===== config.mk =====
export PLATFORM = ihp-sg13g2
export DESIGN_NAME = seq_mult
export DESIGN_NICKNAME = d
export VERILOG_FILES = /design/src/rtl/seq_mult.sv
export SDC_FILE = /design/constraint.sdc
export NUM_CORES = 1
export LEC_CHECK = 0
export ABC_AREA = 1
export BUFFER_PORTS_ARGS = -buffer_cell sg13g2_buf_1
export CAP_MARGIN = 20
export CELL_PAD_IN_SITES_DETAIL_PLACEMENT = 2
export CELL_PAD_IN_SITES_GLOBAL_PLACEMENT = 2
export CORE_ASPECT_RATIO = 0.9
export CORE_MARGIN = 30
export CORE_UTILIZATION = 30
export CTS_BUF_LIST = sg13g2_buf_16
export CTS_CLUSTER_DIAMETER = 120
export DETAILED_ROUTE_END_ITERATION = 16
export PLACE_DENSITY = 0.64
export SLEW_MARGIN = 40
export SYNTH_ARGS = -nofsm -noshare
export SYNTH_HDL_FRONTEND = slang
export SYNTH_SLANG_ARGS = --single-unit

===== constraint.sdc =====
create_clock -name clk -period 4.2 [get_ports clk]
set_clock_uncertainty 0.2 [all_clocks]
set_input_delay 1.26 -clock clk [delete_from_list [all_inputs] [get_ports clk]]
set_output_delay 1.26 -clock clk [all_outputs]
set_load 0.01 [all_outputs]

===== src/rtl/seq_mult.sv =====
// Sequential shift-add multiplier: retires one multiplier bit per clock.
// Signed mode multiplies magnitudes and negates the product at the end.
module seq_mult #(
    parameter int WIDTH = 8
) (
    input  logic               clk,
    input  logic               rst_n,
    input  logic               start,
    input  logic               signed_mode,
    input  logic [WIDTH-1:0]   a,
    input  logic [WIDTH-1:0]   b,
    output logic               busy,
    output logic               done,
    output logic [2*WIDTH-1:0] product
);

    localparam int CNT_W = $clog2(WIDTH + 1);

    typedef enum logic [1:0] {IDLE, CALC, FIN} state_t;

    state_t               state_q, state_d;
    logic [2*WIDTH-1:0]   acc_q, acc_d;
    logic [WIDTH-1:0]     mcand_q, mcand_d;
    logic [WIDTH-1:0]     mplier_q, mplier_d;
    logic [CNT_W-1:0]     cnt_q, cnt_d;
    logic                 neg_q, neg_d;
    logic [2*WIDTH-1:0]   product_q, product_d;
    logic                 done_q, done_d;
    logic [WIDTH:0]       upper_sum;
    logic [WIDTH:0]       upper_next;

    // |x| of a two's-complement value; -2^(WIDTH-1) maps onto 2^(WIDTH-1).
    function automatic logic [WIDTH-1:0] magnitude(input logic [WIDTH-1:0] x);
        return x[WIDTH-1] ? (~x + WIDTH'(1)) : x;
    endfunction

    function automatic logic [2*WIDTH-1:0] negate(input logic [2*WIDTH-1:0] x);
        return ~x + (2*WIDTH)'(1);
    endfunction

    // State register
    always_ff @(posedge clk or negedge rst_n) begin
        if (!rst_n) begin
            state_q <= IDLE;
        end else begin
            state_q <= state_d;
        end
    end

    // Next-state logic
    always_comb begin
        state_d = state_q;
        case (state_q)
            IDLE:    if (start) state_d = CALC;
            CALC:    if (cnt_q == CNT_W'(1)) state_d = FIN;
            FIN:     state_d = IDLE;
            default: state_d = IDLE;
        endcase
    end

    // Output logic
    always_comb begin
        busy    = (state_q != IDLE);
        done    = done_q;
        product = product_q;
    end

    // Datapath next-state; the upper add is WIDTH+1 bits so the carry survives the shift.
    always_comb begin
        acc_d      = acc_q;
        mcand_d    = mcand_q;
        mplier_d   = mplier_q;
        cnt_d      = cnt_q;
        neg_d      = neg_q;
        product_d  = product_q;
        done_d     = 1'b0;
        upper_sum  = {1'b0, acc_q[2*WIDTH-1:WIDTH]} + {1'b0, mcand_q};
        upper_next = mplier_q[0] ? upper_sum : {1'b0, acc_q[2*WIDTH-1:WIDTH]};
        case (state_q)
            IDLE: begin
                if (start) begin
                    mcand_d  = signed_mode ? magnitude(a) : a;
                    mplier_d = signed_mode ? magnitude(b) : b;
                    neg_d    = signed_mode & (a[WIDTH-1] ^ b[WIDTH-1]);
                    acc_d    = '0;
                    cnt_d    = CNT_W'(WIDTH);
                end
            end
            CALC: begin
                acc_d    = {upper_next, acc_q[WIDTH-1:1]};
                mplier_d = mplier_q >> 1;
                cnt_d    = cnt_q - CNT_W'(1);
            end
            FIN: begin
                product_d = neg_q ? negate(acc_q) : acc_q;
                done_d    = 1'b1;
            end
            default: ;
        endcase
    end

    always_ff @(posedge clk or negedge rst_n) begin
        if (!rst_n) begin
            acc_q     <= '0;
            mcand_q   <= '0;
            mplier_q  <= '0;
            cnt_q     <= '0;
            neg_q     <= 1'b0;
            product_q <= '0;
            done_q    <= 1'b0;
        end else begin
            acc_q     <= acc_d;
            mcand_q   <= mcand_d;
            mplier_q  <= mplier_d;
            cnt_q     <= cnt_d;
            neg_q     <= neg_d;
            product_q <= product_d;
            done_q    <= done_d;
        end
    end

endmodule


# After elaboration in Yosys (flattened, before gate mapping)
# Index checks and enable logic that the tools add are counted.
# W data, S select, Z words.
[totals] out_inout_bits=18 input_bits=20 reg_bits=56
[classes] addsub=5 n_bitwise=5 n_reduce_logical=6 mux=16 eq_ne=5
[op_table] operator="$mux W8" n=5
[op_table] operator="$mux W16" n=2
[op_table] operator="$pmux W16 S2" n=1
[op_table] operator="$add A16 B1 Y16 const B" n=1
[op_table] operator="$add A8 B1 Y8 const B" n=2
[op_table] operator="$not A16 Y16" n=1
[op_table] operator="$not A8 Y8" n=2
[op_table] operator="$pmux W8 S2" n=1
[op_table] operator="$add A8 B8 Y9" n=1
[op_table] operator="$mux W9" n=1
[op_table] operator="$pmux W4 S2" n=1
[op_table] operator="$reduce_and A2 Y1" n=3
[op_table] operator="$eq A4 B1 Y1 const B" n=1
[op_table] operator="$mux W2" n=2
[op_table] operator="$mux W4" n=1
[op_table] operator="$ne A2 B2 Y1 const B" n=2
[op_table] operator="$pmux W2 S2" n=1
[op_table] operator="$reduce_bool A2 Y1" n=2
[op_table] operator="$sub A4 B1 Y4 const B" n=1
[op_table] operator="$eq A2 B1 Y1 const B" n=1
[op_table] operator="$eq A2 B2 Y1 const B" n=1
[op_table] operator="$logic_not A2 Y1" n=1
[op_table] operator="$and A1 B1 Y1" n=1
[op_table] operator="$mux W1" n=1
[op_table] operator="$xor A1 B1 Y1" n=1

# Depth between registers and ports, before layout
# Gate-level depths: netlist (run 1).
[depth] ltp_word=6 depth_mapped=16

# Worst setup path after synthesis (run 1)
# Ideal clock, no wire load.
[synth_path] kind="in2reg" startpoint="input b[0]" endpoint="register mplier_q[6]" n_path_buf=0 required_time_ns=3.870 slack_ns=1.983 t_arrival_ns=1.887 path_stages=9 cell_sequence="inv_1 > nand3_1 > or2_1 > nor2_1 > nand2_1 > nand2_1 > xnor2_1 > o21ai_1 > o21ai_1"
[synth_via] elab_chain_cells=6
[synth_rtl] item="start: declaration" line_no="11" source="input logic [WIDTH-1:0] b,"
[synth_rtl] item="$not A8 Y8" line_no="34" source="return x[WIDTH-1] ? (~x + WIDTH'(1)) : x;"
[synth_rtl] item="$add A8 B1 Y8" line_no="34"
[synth_rtl] item="$mux W8" line_no="34"
[synth_rtl] item="$mux W8" line_no="83" source="mplier_d = signed_mode ? magnitude(b) : b;"
[synth_rtl] item="$mux W8" line_no="81" source="if (start) begin"
[synth_rtl] item="$pmux W8 S2" line_no="79" source="case (state_q)"
[synth_rtl] item="end signal: assignment" line_no="114" source="mplier_q <= mplier_d;"
[synth_rtl] item="end: declaration" line_no="24" source="logic [WIDTH-1:0] mplier_q, mplier_d;"
# No other way between the ends. The select of a mux whose other input is x is not followed.
# A chain may end at the register's enable or synchronous reset.

# Final worst setup path (run 1)
[layout_path] startpoint="input start" endpoint="register mcand_q[2]"
[layout_via] elab_chain_cells=1
[layout_rtl] item="start: declaration" line_no="8" source="input logic start,"
[layout_rtl] item="$reduce_and A2 Y1 (no line)"
[layout_rtl] item="end signal: assignment" line_no="113" source="mcand_q <= mcand_d;"
[layout_rtl] item="end: declaration" line_no="23" source="logic [WIDTH-1:0] mcand_q, mcand_d;"
# No other way between the ends.

==> results.yml, run 1 <==
sta:
  tns_ps: 0
  finalCritPeriodShare_pct: 55.4
  finalSetupViolations: 0
  finalMaxSlewViolations: 0
  setup_slack_ps: 1870
  fmax_ghz: 0.430
  rsz0062_at_grt: "false"
  tightest_slew_ps: 255
  hold_viol: 0
  fin_crit_ps: 2330
  relSlewSlack_pct: 89.8
  drv_fanout: 0
clocking:
  clk_latency_ps: 160
  cts_resized: 0
  cts-root-buf: "buf_16"
  cts_setup_buffers: 0
  clkSlewWorstSetupHoldPaths_ps: 20
  h-tree-depth: 3
  cts_made_buffers: 9
  cts_tree: "done"
  clockBufferDepth: 2
  cts_sinks: 56
  hold_buffers: 0
cells_and_area:
  nNetsFinal: 448
  area_delta_synth_final_pct: 13.9
  post_route_cells_drive_above_1_share_pct: 3.99
  insertedDiodeCount: 0
power:
  power_density_nw_per_um2: 378
  power_frac_clock_pct: 19.4
  p_leak_nw: 729
  sequentialPowerShare_pct: 49.1
  ir_worst_vdd_v: 0.00443
  switchingPower_w: 0.000710
  pwr-share-comb_pct: 31.5
  intPower_w: 0.00164
  swShare_pct: 30.1
synth:
  syn_inst: 367
  ys_ff_latch: 56
  synth.avg_cell_area_um2: 14.9
  syn_nets: 387
  yosysWarnings: 1
  ys_seq_area_share_pct: 50.2
  synth.cell_area_um2: 5460
  yosysUniqueCellTypes: 24
placed_design:
  dp_slack_ps: 1660
  gp_congestion: 0.494
  dp_hpwl_um: 8680
  port_buffers: 37
critical_path:
  cp.arrival_ps: 2160
  required_ps: 4040
  r2r-start: "acc_q[1]$_DFFE_PN0P_"
  cp-startpoint: "start"
  critPathSlowestCell: "buf_1"
  crit_chain: "buf_1 -> nand2_1 -> nor2_1 -> buf_1 -> buf_1 -> buf_1 -> nor2_1 -> a21oi_1"
  critical_path_class: "in -> reg"
  worstPathMaxFanout: 8
  slowest_delay_ps: 200
  worst-r2r-cell-count: 11
  cpMostUsedCell: "buf_1"
  cp-start-kind: "primary input"
  worstSetupEndpointType: "register"
floorplanning:
  ios: 38
  dieArea_um2: 38000
  rows: 33
  start_util_pct: 30.9
  core-area_um2: 17700
  n_tap_cell: 0
  die_x_um: 202
  die_h_um: 188
routing:
  dr_total_vias: 2440
  routed_via_density: 5.73
  routedWlPerCell_um: 25.2
  wirelength_um: 10700
  route.detailed.drc: 0
  dr.pass1.iters: 4
  ant_nets: 0
  drtIter0Drc: 49
min_path:
  hold_depth: 2
  hold_path.class: "reg -> reg"
  min_from: "acc_q[4]$_DFFE_PN0P_"
global_routing:
  grt.total_usage_pct: 3.85
  grt_max_degree: 9
  grt_antenna_before_repair: 0
  grt_pass1_vias: 2798
  grt_pass1_wl_um: 17200
  gr-total-overflow: 0
outcome:
  outcome: "finished, final reports clean"
flow_run:
  cap_violations: 0
cells by family after synthesis:
group | count (synthesis) | synth area share [%]
compound gates | 89 | 14.8
flops | 56 | 50.2
buf+inv | 56 | 6.18
mux | 2 | 0.664
xor+xnor | 36 | 9.56
simple gates | 128 | 18.6
layout by cell type (no fill, tap or decap), drive strengths merged:
cell type / n
buf: 70
nand2: 60
o21ai: 57
dfrbpq: 56
inv: 45
nor2: 42
a21oi: 31
xnor2: 24
nand3: 13
xor2: 12
nand2b: 3
nor3: 3
nand3b: 2
mux2: 2
nand4: 2
nor2b: 2
or2: 1
a22oi: 1
power groups by stage:
stage               clock, W  sequential [W]  combinational, W
detailed placement         0         0.00117          0.000753
floorplan                  0         0.00115          0.000529
global placement           0         0.00116          0.000735
global route        0.000485         0.00118          0.000855
CTS                 0.000468         0.00116          0.000763
finish              0.000458         0.00116          0.000741
metal layers:
layer | track usage (%) | routed length (um) | vias up
Metal1 | - | - | 1346
Metal2 | 9.16 | 5710 | 1092
Metal3 | 6.52 | 5010 | 2
Metal4 | 0 | 14 | 0
Metal5 | 0 | 0 | -
path summary, 6_finish.rpt:
path	to	slack, ps
hold reg to reg	acc_q[3]$_DFFE_PN0P_	100
setup reg to reg	product[15]$_DFFE_PN0P_	2450
setup / recovery	mcand_q[2]$_DFFE_PN0P_	1870
min in group asynchronous	acc_q[10]$_DFFE_PN0P_	1160
hold / removal	acc_q[3]$_DFFE_PN0P_	100
max in group asynchronous	product[12]$_DFFE_PN0P_	1890
per-stage QoR:
step	cells	total power [W]	area, um2	hold WS [ps]	util, %
floorplan	367	0.00168	5460	70.1	-
global placement	417	0.00190	5820	81.6	32.9
detailed placement	417	0.00192	5820	93.6	32.9
CTS	426	0.00239	6230	103	35.3
global route	426	0.00252	6230	120	35.3
finish	426	0.00236	6230	101	35.3
flip-flops by register name, summed over array words and instances (netlist names):
register and cells:
acc_q 16, cnt_q 4, done 1, mcand_q 8
mplier_q 8, neg_q 1, product 16, state_q 2
worst max-delay path: cells and delay by family:
kind	cells	cell delay, ps
simple gates	3	270
buf+inv	4	550
compound gates	1	60
cell usage after synthesis (all sizes together):
cell type | count | area share [%]
nand2b | 3 | 0.50
nor3 | 3 | 0.76
mux2 | 2 | 0.66
a21oi | 31 | 5.1
nand2 | 60 | 8.1
nand4 | 2 | 0.40
buf | 11 | 1.6
nor2b | 2 | 0.33
nor2 | 42 | 5.7
inv | 45 | 4.5
dfrbpq | 56 | 50
a22oi | 1 | 0.20
xnor2 | 24 | 6.4
nand3b | 2 | 0.46
xor2 | 12 | 3.2
or2 | 1 | 0.17
nand3 | 13 | 2.2
o21ai | 57 | 9.5
final cells by class:
class,instances,area (um2)
clock buffer,9,408
fill,1235,11400
inverter,45,249
multi-input combinational,255,2380
sequential,56,2740
timing repair buffer,61,443
Note: power is estimated with default switching activity, not from simulation.
==> inputs of run 2 (changes only) <==
--- a/config.mk
+++ b/config.mk
@@ -5,7 +5,7 @@
 export SDC_FILE = /design/constraint.sdc
 export NUM_CORES = 1
 export LEC_CHECK = 0
-export ABC_AREA = 1
+export ABC_AREA = 0
 export BUFFER_PORTS_ARGS = -buffer_cell sg13g2_buf_1
 export CAP_MARGIN = 20
 export CELL_PAD_IN_SITES_DETAIL_PLACEMENT = 2
@@ -16,7 +16,7 @@
 export CTS_BUF_LIST = sg13g2_buf_16
 export CTS_CLUSTER_DIAMETER = 120
 export DETAILED_ROUTE_END_ITERATION = 16
-export PLACE_DENSITY = 0.64
+export PLACE_DENSITY = 0.63
 export SLEW_MARGIN = 40
 export SYNTH_ARGS = -nofsm -noshare
 export SYNTH_HDL_FRONTEND = slang
==> constraint.sdc (replaced) <==
create_clock -name clk -period 2.3 [get_ports clk]
set_clock_uncertainty 0.2 [all_clocks]
set_input_delay 0.69 -clock clk [delete_from_list [all_inputs] [get_ports clk]]
set_output_delay 0.69 -clock clk [all_outputs]
set_load 0.01 [all_outputs]
==> run 2 against run 1 <==
Compared with the run above:
- total power rose by 75%
- critical path type is now reg -> reg
- first-iteration DRC count increased by 57%
- sequential power rose by 82%
- cell count fell by 3.5%
- worst setup slack worse by 1400 ps
- critical endpoint is now acc_q[14]$_DFFE_PN0P_
==> results.yml, run 2 <==
critical_path:
  crit_chain: "a22oi_1 -> o21ai_1 -> nand2_2 -> a221oi_1 -> a21oi_1 -> nor2_2 -> nand4_1 -> nand4_1"
  worstPathMaxFanout: 8
  r2r-end: "acc_q[14]$_DFFE_PN0P_"
  worst-r2r-cell-count: 8
  critPathSlowestCell: "dfrbpq_1"
  cpMostUsedCell: "nand4_1"
  worstSetupEndpointType: "register"
  critical_path_class: "reg -> reg"
  cp.arrival_ps: 1710
  required_ps: 2140
  r2r-start: "acc_q[9]$_DFFE_PN0P_"
  cp-start-kind: "register"
  slowest_delay_ps: 270
  ff2ff_setup_slack_ps: 430
power:
  power_density_nw_per_um2: 650
  p_leak_nw: 772
  ir_worst_vdd_v: 0.00682
clocking:
  clk_latency_ps: 160
  h-tree-depth: 3
  clockBufferDepth: 2
  cts-root-buf: "buf_16"
  cts_setup_buffers: 0
  cts_resized: 0
  cts_made_buffers: 9
  cts_tree: "done"
  hold_buffers: 0
  cts_sinks: 56
  clkSlewWorstSetupHoldPaths_ps: 20
routing:
  wl_metal4_um: 43
  routedWlPerCell_um: 26.6
  routed_via_density: 6.18
  dr_total_vias: 2540
  route.detailed.drc: 0
  wl_metal2_um: 5280
  ant_nets: 0
  drtIter0Drc: 77
  dr_wl_metal3_um: 5630
  wirelength_um: 10900
  dr.pass1.iters: 6
sta:
  tns_ps: 0
  finalCritPeriodShare_pct: 81.5
  relSlewSlack_pct: 89.6
  rsz0062_at_grt: "false"
  tightest_slew_ps: 262
  finalSetupViolations: 0
  fmax_ghz: 0.533
  fin_crit_ps: 1870
  finalMaxSlewViolations: 0
  drv_fanout: 0
  hold_viol: 0
  setup_slack_ps: 426
  whs_ps: 78.2
floorplanning:
  die_h_um: 189
  core-area_um2: 18400
  ios: 38
  die_x_um: 204
  rows: 34
  n_tap_cell: 0
  start_util_pct: 30.3
  dieArea_um2: 38600
synth:
  synth_top_area_share_pct: 49.1
  synthTopCellsByCount: "dfrbpq_1, nand2_1, o21ai_1"
  yosysUniqueCellTypes: 29
  syn_nets: 375
  synth.cell_area_um2: 5580
  ys_seq_area_share_pct: 49.1
  yosysMostFrequentCell: "dfrbpq_1"
  yosys_most_used_dff: "dfrbpq_1"
  synth_top_cell_by_area: "dfrbpq_1"
  yosysWarnings: 1
  ys_ff_latch: 56
  syn_inst: 355
  ys_top_cells_by_area: "dfrbpq_1, o21ai_1, nand2_1"
  synth.avg_cell_area_um2: 15.7
global_routing:
  grt_pass1_wl_um: 18000
  grt.total_usage_pct: 3.92
  grt_antenna_before_repair: 0
  grt_pass1_vias: 2896
  grt_max_degree: 9
  gr-total-overflow: 0
cells_and_area:
  fin_cells: 411
  nNetsFinal: 433
  area_delta_synth_final_pct: 13.5
  insertedDiodeCount: 0
  post_route_cells_drive_above_1_share_pct: 4.38
  final_core_util_pct: 34.4
  layout_commonest_cell: "buf_1"
  mostFrequentLayoutCells: "buf_1, dfrbpq_1, nand2_1"
placed_design:
  dpl.cell_count: 402
  gp_congestion: 0.501
  dp_hpwl_um: 8970
  port_buffers: 37
  dp_slack_ps: 404
min_path:
  hold_depth: 2
  hold_end: "product[10]$_DFFE_PN0P_"
  min_from: "product[10]$_DFFE_PN0P_"
  hold_path.class: "reg -> reg"
flow_run:
  cap_violations: 0
outcome:
  outcome: "finished, final reports clean"
==> run 2: changes by cell type in the layout (fill, tap and decap cells not counted), sizes merged, moves of 6 or more <==
cell,before,now
a21oi,31,10
nor2,42,20
a22oi,1,24
o21ai,57,44
nor2b,2,12
xor2,12,18
inv,45,27
==> run 2: area by class of cell <==
class | count | area, um2
clock buffers | 9 | 408
fillers | 1291 | 12100
inverters | 27 | 147
multi-input cells | 253 | 2530
flip-flops and latches | 56 | 2740
repair buffers | 66 | 508
==> run 2: logic make-up after synthesis <==
| logic type | after synthesis | synth area share, % |
|---|---|---|
| DFF | 56 | 49.1 |
| buffers and inverters | 46 | 5.53 |
| muxes | 2 | 0.650 |
| xor gates and xnor gates | 39 | 10.1 |
| and+or+nand+nor | 129 | 19.9 |
| AOI/OAI and AO/OA | 83 | 14.6 |
==> run 2: how the worst max path moves through the flow <==
stage / cells past startpoint / start / slack (ps) / end
floorplan: 7 / b[1] / 600 / mplier_q[6]$_DFFE_PN0P_
CTS: 8 / acc_q[9]$_DFFE_PN0P_ / 440 / acc_q[14]$_DFFE_PN0P_
finish: 8 / acc_q[9]$_DFFE_PN0P_ / 430 / acc_q[14]$_DFFE_PN0P_
global route: 8 / acc_q[9]$_DFFE_PN0P_ / 280 / acc_q[14]$_DFFE_PN0P_
global placement: 8 / b[1] / 410 / mplier_q[6]$_DFFE_PN0P_
detailed placement: 7 / a[0] / 400 / mcand_q[6]$_DFFE_PN0P_
==> run 2: through the flow <==
step / power [W] / cell area (um2)
detailed placement: 0.00332 / 5930
finish: 0.00412 / 6340
global placement: 0.00328 / 5930
CTS: 0.00417 / 6340
global route: 0.00439 / 6340
floorplan: 0.00294 / 5580
==> run 2: critical path, delay by kind of cell (launching register included) <==
family | cells | cell delay [ps]
AND/OR/NAND/NOR | 4 | 490
flip-flops | 1 | 270
AO/OA/AOI/OAI | 4 | 780
==> run 2: layer usage <==
layer / vias to the layer above / part of all wire [%] / track usage [%]
Metal5: - / 0 / 0
Metal4: 0 / 0.39 / 0
Metal3: 8 / 51 / 7.24
Metal2: 1175 / 48 / 8.54
Metal1: 1357 / - / -
==> run 2: power by group <==
group / internal [W] / switching (W)
Clock: 0.000568 / 0.000264
Sequential: 0.00187 / 0.000240
Combinational: 0.000502 / 0.000670
Total: 0.00294 / 0.00117
==> inputs of run 3 (changes only) <==
--- a/config.mk
+++ b/config.mk
@@ -5,7 +5,7 @@
 export SDC_FILE = /design/constraint.sdc
 export NUM_CORES = 1
 export LEC_CHECK = 0
-export ABC_AREA = 0
+export ABC_AREA = 1
 export BUFFER_PORTS_ARGS = -buffer_cell sg13g2_buf_1
 export CAP_MARGIN = 20
 export CELL_PAD_IN_SITES_DETAIL_PLACEMENT = 2
@@ -16,7 +16,7 @@
 export CTS_BUF_LIST = sg13g2_buf_16
 export CTS_CLUSTER_DIAMETER = 120
 export DETAILED_ROUTE_END_ITERATION = 16
-export PLACE_DENSITY = 0.63
+export PLACE_DENSITY = 0.64
 export SLEW_MARGIN = 40
 export SYNTH_ARGS = -nofsm -noshare
 export SYNTH_HDL_FRONTEND = slang
==> constraint.sdc (replaced) <==
create_clock -name clk -period 1.8 [get_ports clk]
set_clock_uncertainty 0.2 [all_clocks]
set_input_delay 0.54 -clock clk [delete_from_list [all_inputs] [get_ports clk]]
set_output_delay 0.54 -clock clk [all_outputs]
set_load 0.01 [all_outputs]
==> run 3 against run 2 <==
Compared with the run above:
- total power increased by 36%
- largest cell class unchanged
- clock-buffer cell count unchanged
- sequential cell count unchanged
- largest power group unchanged
- sequential power increased by 27%
- combinational power increased by 56%
- fmax increased by 9.4%
- sequential share of layout area decreased by 0.25 points
- critical endpoint is now product[14]$_DFFE_PN0P_
- cell count increased by 7.3%
- wire length increased by 2.3%
==> results.yml, run 3 (synthesis results as in run 1) <==
outcome:
  outcome: "finished, final reports clean"
routing:
  ant_nets: 0
  dr.pass1.iters: 3
  route.detailed.drc: 0
  dr_total_vias: 2525
  routed_via_density: 5.73
  drtIter0Drc: 58
  routedWlPerCell_um: 25.4
  wirelength_um: 11200
critical_path:
  cp-startpoint: "acc_q[3]$_DFFE_PN0P_"
  crit_chain: "inv_2 -> nand4_1 -> nor3_2 -> nand2_2 -> nor2_2 -> nand2_2 -> nor3_2 -> buf_2 -> nand3_1 -> nand2_1 -> xnor2_1 -> a21oi_1"
  cp.arrival_ps: 1560
  r2r-start: "acc_q[3]$_DFFE_PN0P_"
  ff2ff_setup_slack_ps: 90
  worst-r2r-cell-count: 12
  crit_cells: 12
  worstPathBufferInverterCount: 2
  worstSetupEndpointType: "register"
  critPathTopFamily: "simple AND/OR/NAND/NOR gates"
  critical_path_class: "reg -> reg"
  cp-start-kind: "register"
  critPathSlowestCell: "nand4_1"
  worstPathMaxFanout: 3
  r2r-end: "product[14]$_DFFE_PN0P_"
  slowest_delay_ps: 220
  required_ps: 1640
sta:
  hold_viol: 0
  finalCritPeriodShare_pct: 95.1
  setup_slack_ps: 87.4
  drv_fanout: 0
  finalSetupViolations: 0
  whs_ps: 101
  tightest_slew_ps: 356
  finalMaxSlewViolations: 0
  fin_crit_ps: 1710
  relSlewSlack_pct: 85.8
  fmax_ghz: 0.584
placed_design:
  gp_congestion: 0.491
  dp_hpwl_um: 8920
  dp_slack_ps: 88.5
  port_buffers: 37
  dpl.cell_count: 426
clocking:
  cts_made_buffers: 9
  clk_latency_ps: 160
  cts_tree: "done"
  cts-root-buf: "buf_16"
  clockBufferDepth: 2
  cts_sinks: 56
  clkSlewWorstSetupHoldPaths_ps: 20
  h-tree-depth: 3
cells_and_area:
  nNetsFinal: 463
  fin_cells: 441
  insertedDiodeCount: 0
  post_route_cells_drive_above_1_share_pct: 6.12
  area_delta_synth_final_pct: 16.8
  final_core_util_pct: 36.1
  mostFrequentLayoutCells: "buf_1, nand2_1, o21ai_1"
  layout_commonest_cell: "buf_1"
power:
  pwr-share-comb_pct: 32.5
  p_leak_nw: 723
  sequentialPowerShare_pct: 48.2
  switchingPower_w: 0.00169
  power_density_nw_per_um2: 876
  power_w: 0.00559
  swShare_pct: 30.2
  intPower_w: 0.00390
  ir_worst_vdd_v: 0.0106
  power_frac_clock_pct: 19.3
min_path:
  hold_path.class: "reg -> reg"
  hold_depth: 2
  hold_end: "product[5]$_DFFE_PN0P_"
  min_from: "product[5]$_DFFE_PN0P_"
floorplanning:
  start_util_pct: 30.9
  rows: 33
  die_h_um: 188
  n_tap_cell: 0
  ios: 38
  core-area_um2: 17700
  die_x_um: 202
  dieArea_um2: 38000
global_routing:
  grt_pass1_wl_um: 18000
  grt_antenna_before_repair: 0
  grt_pass1_vias: 2852
  grt.total_usage_pct: 4.01
  grt_max_degree: 9
  gr-total-overflow: 0
flow_run:
  cap_violations: 0
[run 3: changes by cell type in the layout (fill, tap and decap cells not counted), sizes merged, moves of 10 or more]
cell	previous run	this run
a22oi	24	1
nor2	20	42
inv	27	45
a21oi	10	31
o21ai	44	57
buf	75	85
nor2b	12	2
[run 3: timing repair]
action	CTS	global route
endpoints found under the hold margin	0	0
hold buffers	0	0
setup buffers	0	6
endpoints found under the setup margin	0	1
gates resized for setup	0	2
[run 3: power by group through the flow]
stage	combinational [W]	clock [W]	sequential (W)
after floorplan	0.00123	0	0.00268
after global placement	0.00176	0	0.00270
after detailed placement	0.00179	0	0.00271
after CTS	0.00181	0.00111	0.00271
after global routing	0.00209	0.00114	0.00275
final	0.00182	0.00108	0.00269
[run 3: worst max-delay path by stage]
| stage | end | slack, ps |
|---|---|---|
| after floorplan | mplier_q[6]$_DFFE_PN0P_ | 300 |
| final | product[14]$_DFFE_PN0P_ | 90 |
| after CTS | product[15]$_DFFE_PN0P_ | 120 |
| after detailed placement | mplier_q[5]$_DFFE_PN0P_ | 90 |
| after global placement | mplier_q[6]$_DFFE_PN0P_ | 140 |
| after global routing | product[14]$_DFFE_PN0P_ | -10 |
[run 3: cell type report]
cell class                      instances  area [um2]
Fill cell                            1236       11300
Inverter                               45         249
Clock buffer                            9         408
Timing Repair Buffer                   76         595
Multi-Input combinational cell        255        2380
Sequential cell                        56        2750
[run 3: worst reg2reg max path, stage by stage, from the launching register on]
cell      delay (ps)
dfrbpq_1         190
inv_2             60
nand4_1          220
nor3_2           150
nand2_2           80
nor2_2            70
nand2_2           70
nor3_2           120
buf_2            110
nand3_1           70
nand2_1           50
xnor2_1          110
a21oi_1           80
[run 3: per-layer routing]
metal / global-route usage [%] / wire length (um)
Metal5: 0 / 0
Metal2: 9.17 / 5780
Metal4: 0 / 16
Metal3: 7.07 / 5400
[run 3: per-stage QoR]
stage | TNS, ps | area [um2]
after detailed placement | 0 | 5930
after global placement | 0 | 5930
final | 0 | 6380
after CTS | 0 | 6330
after floorplan | 0 | 5460
after global routing | -14.6 | 6380
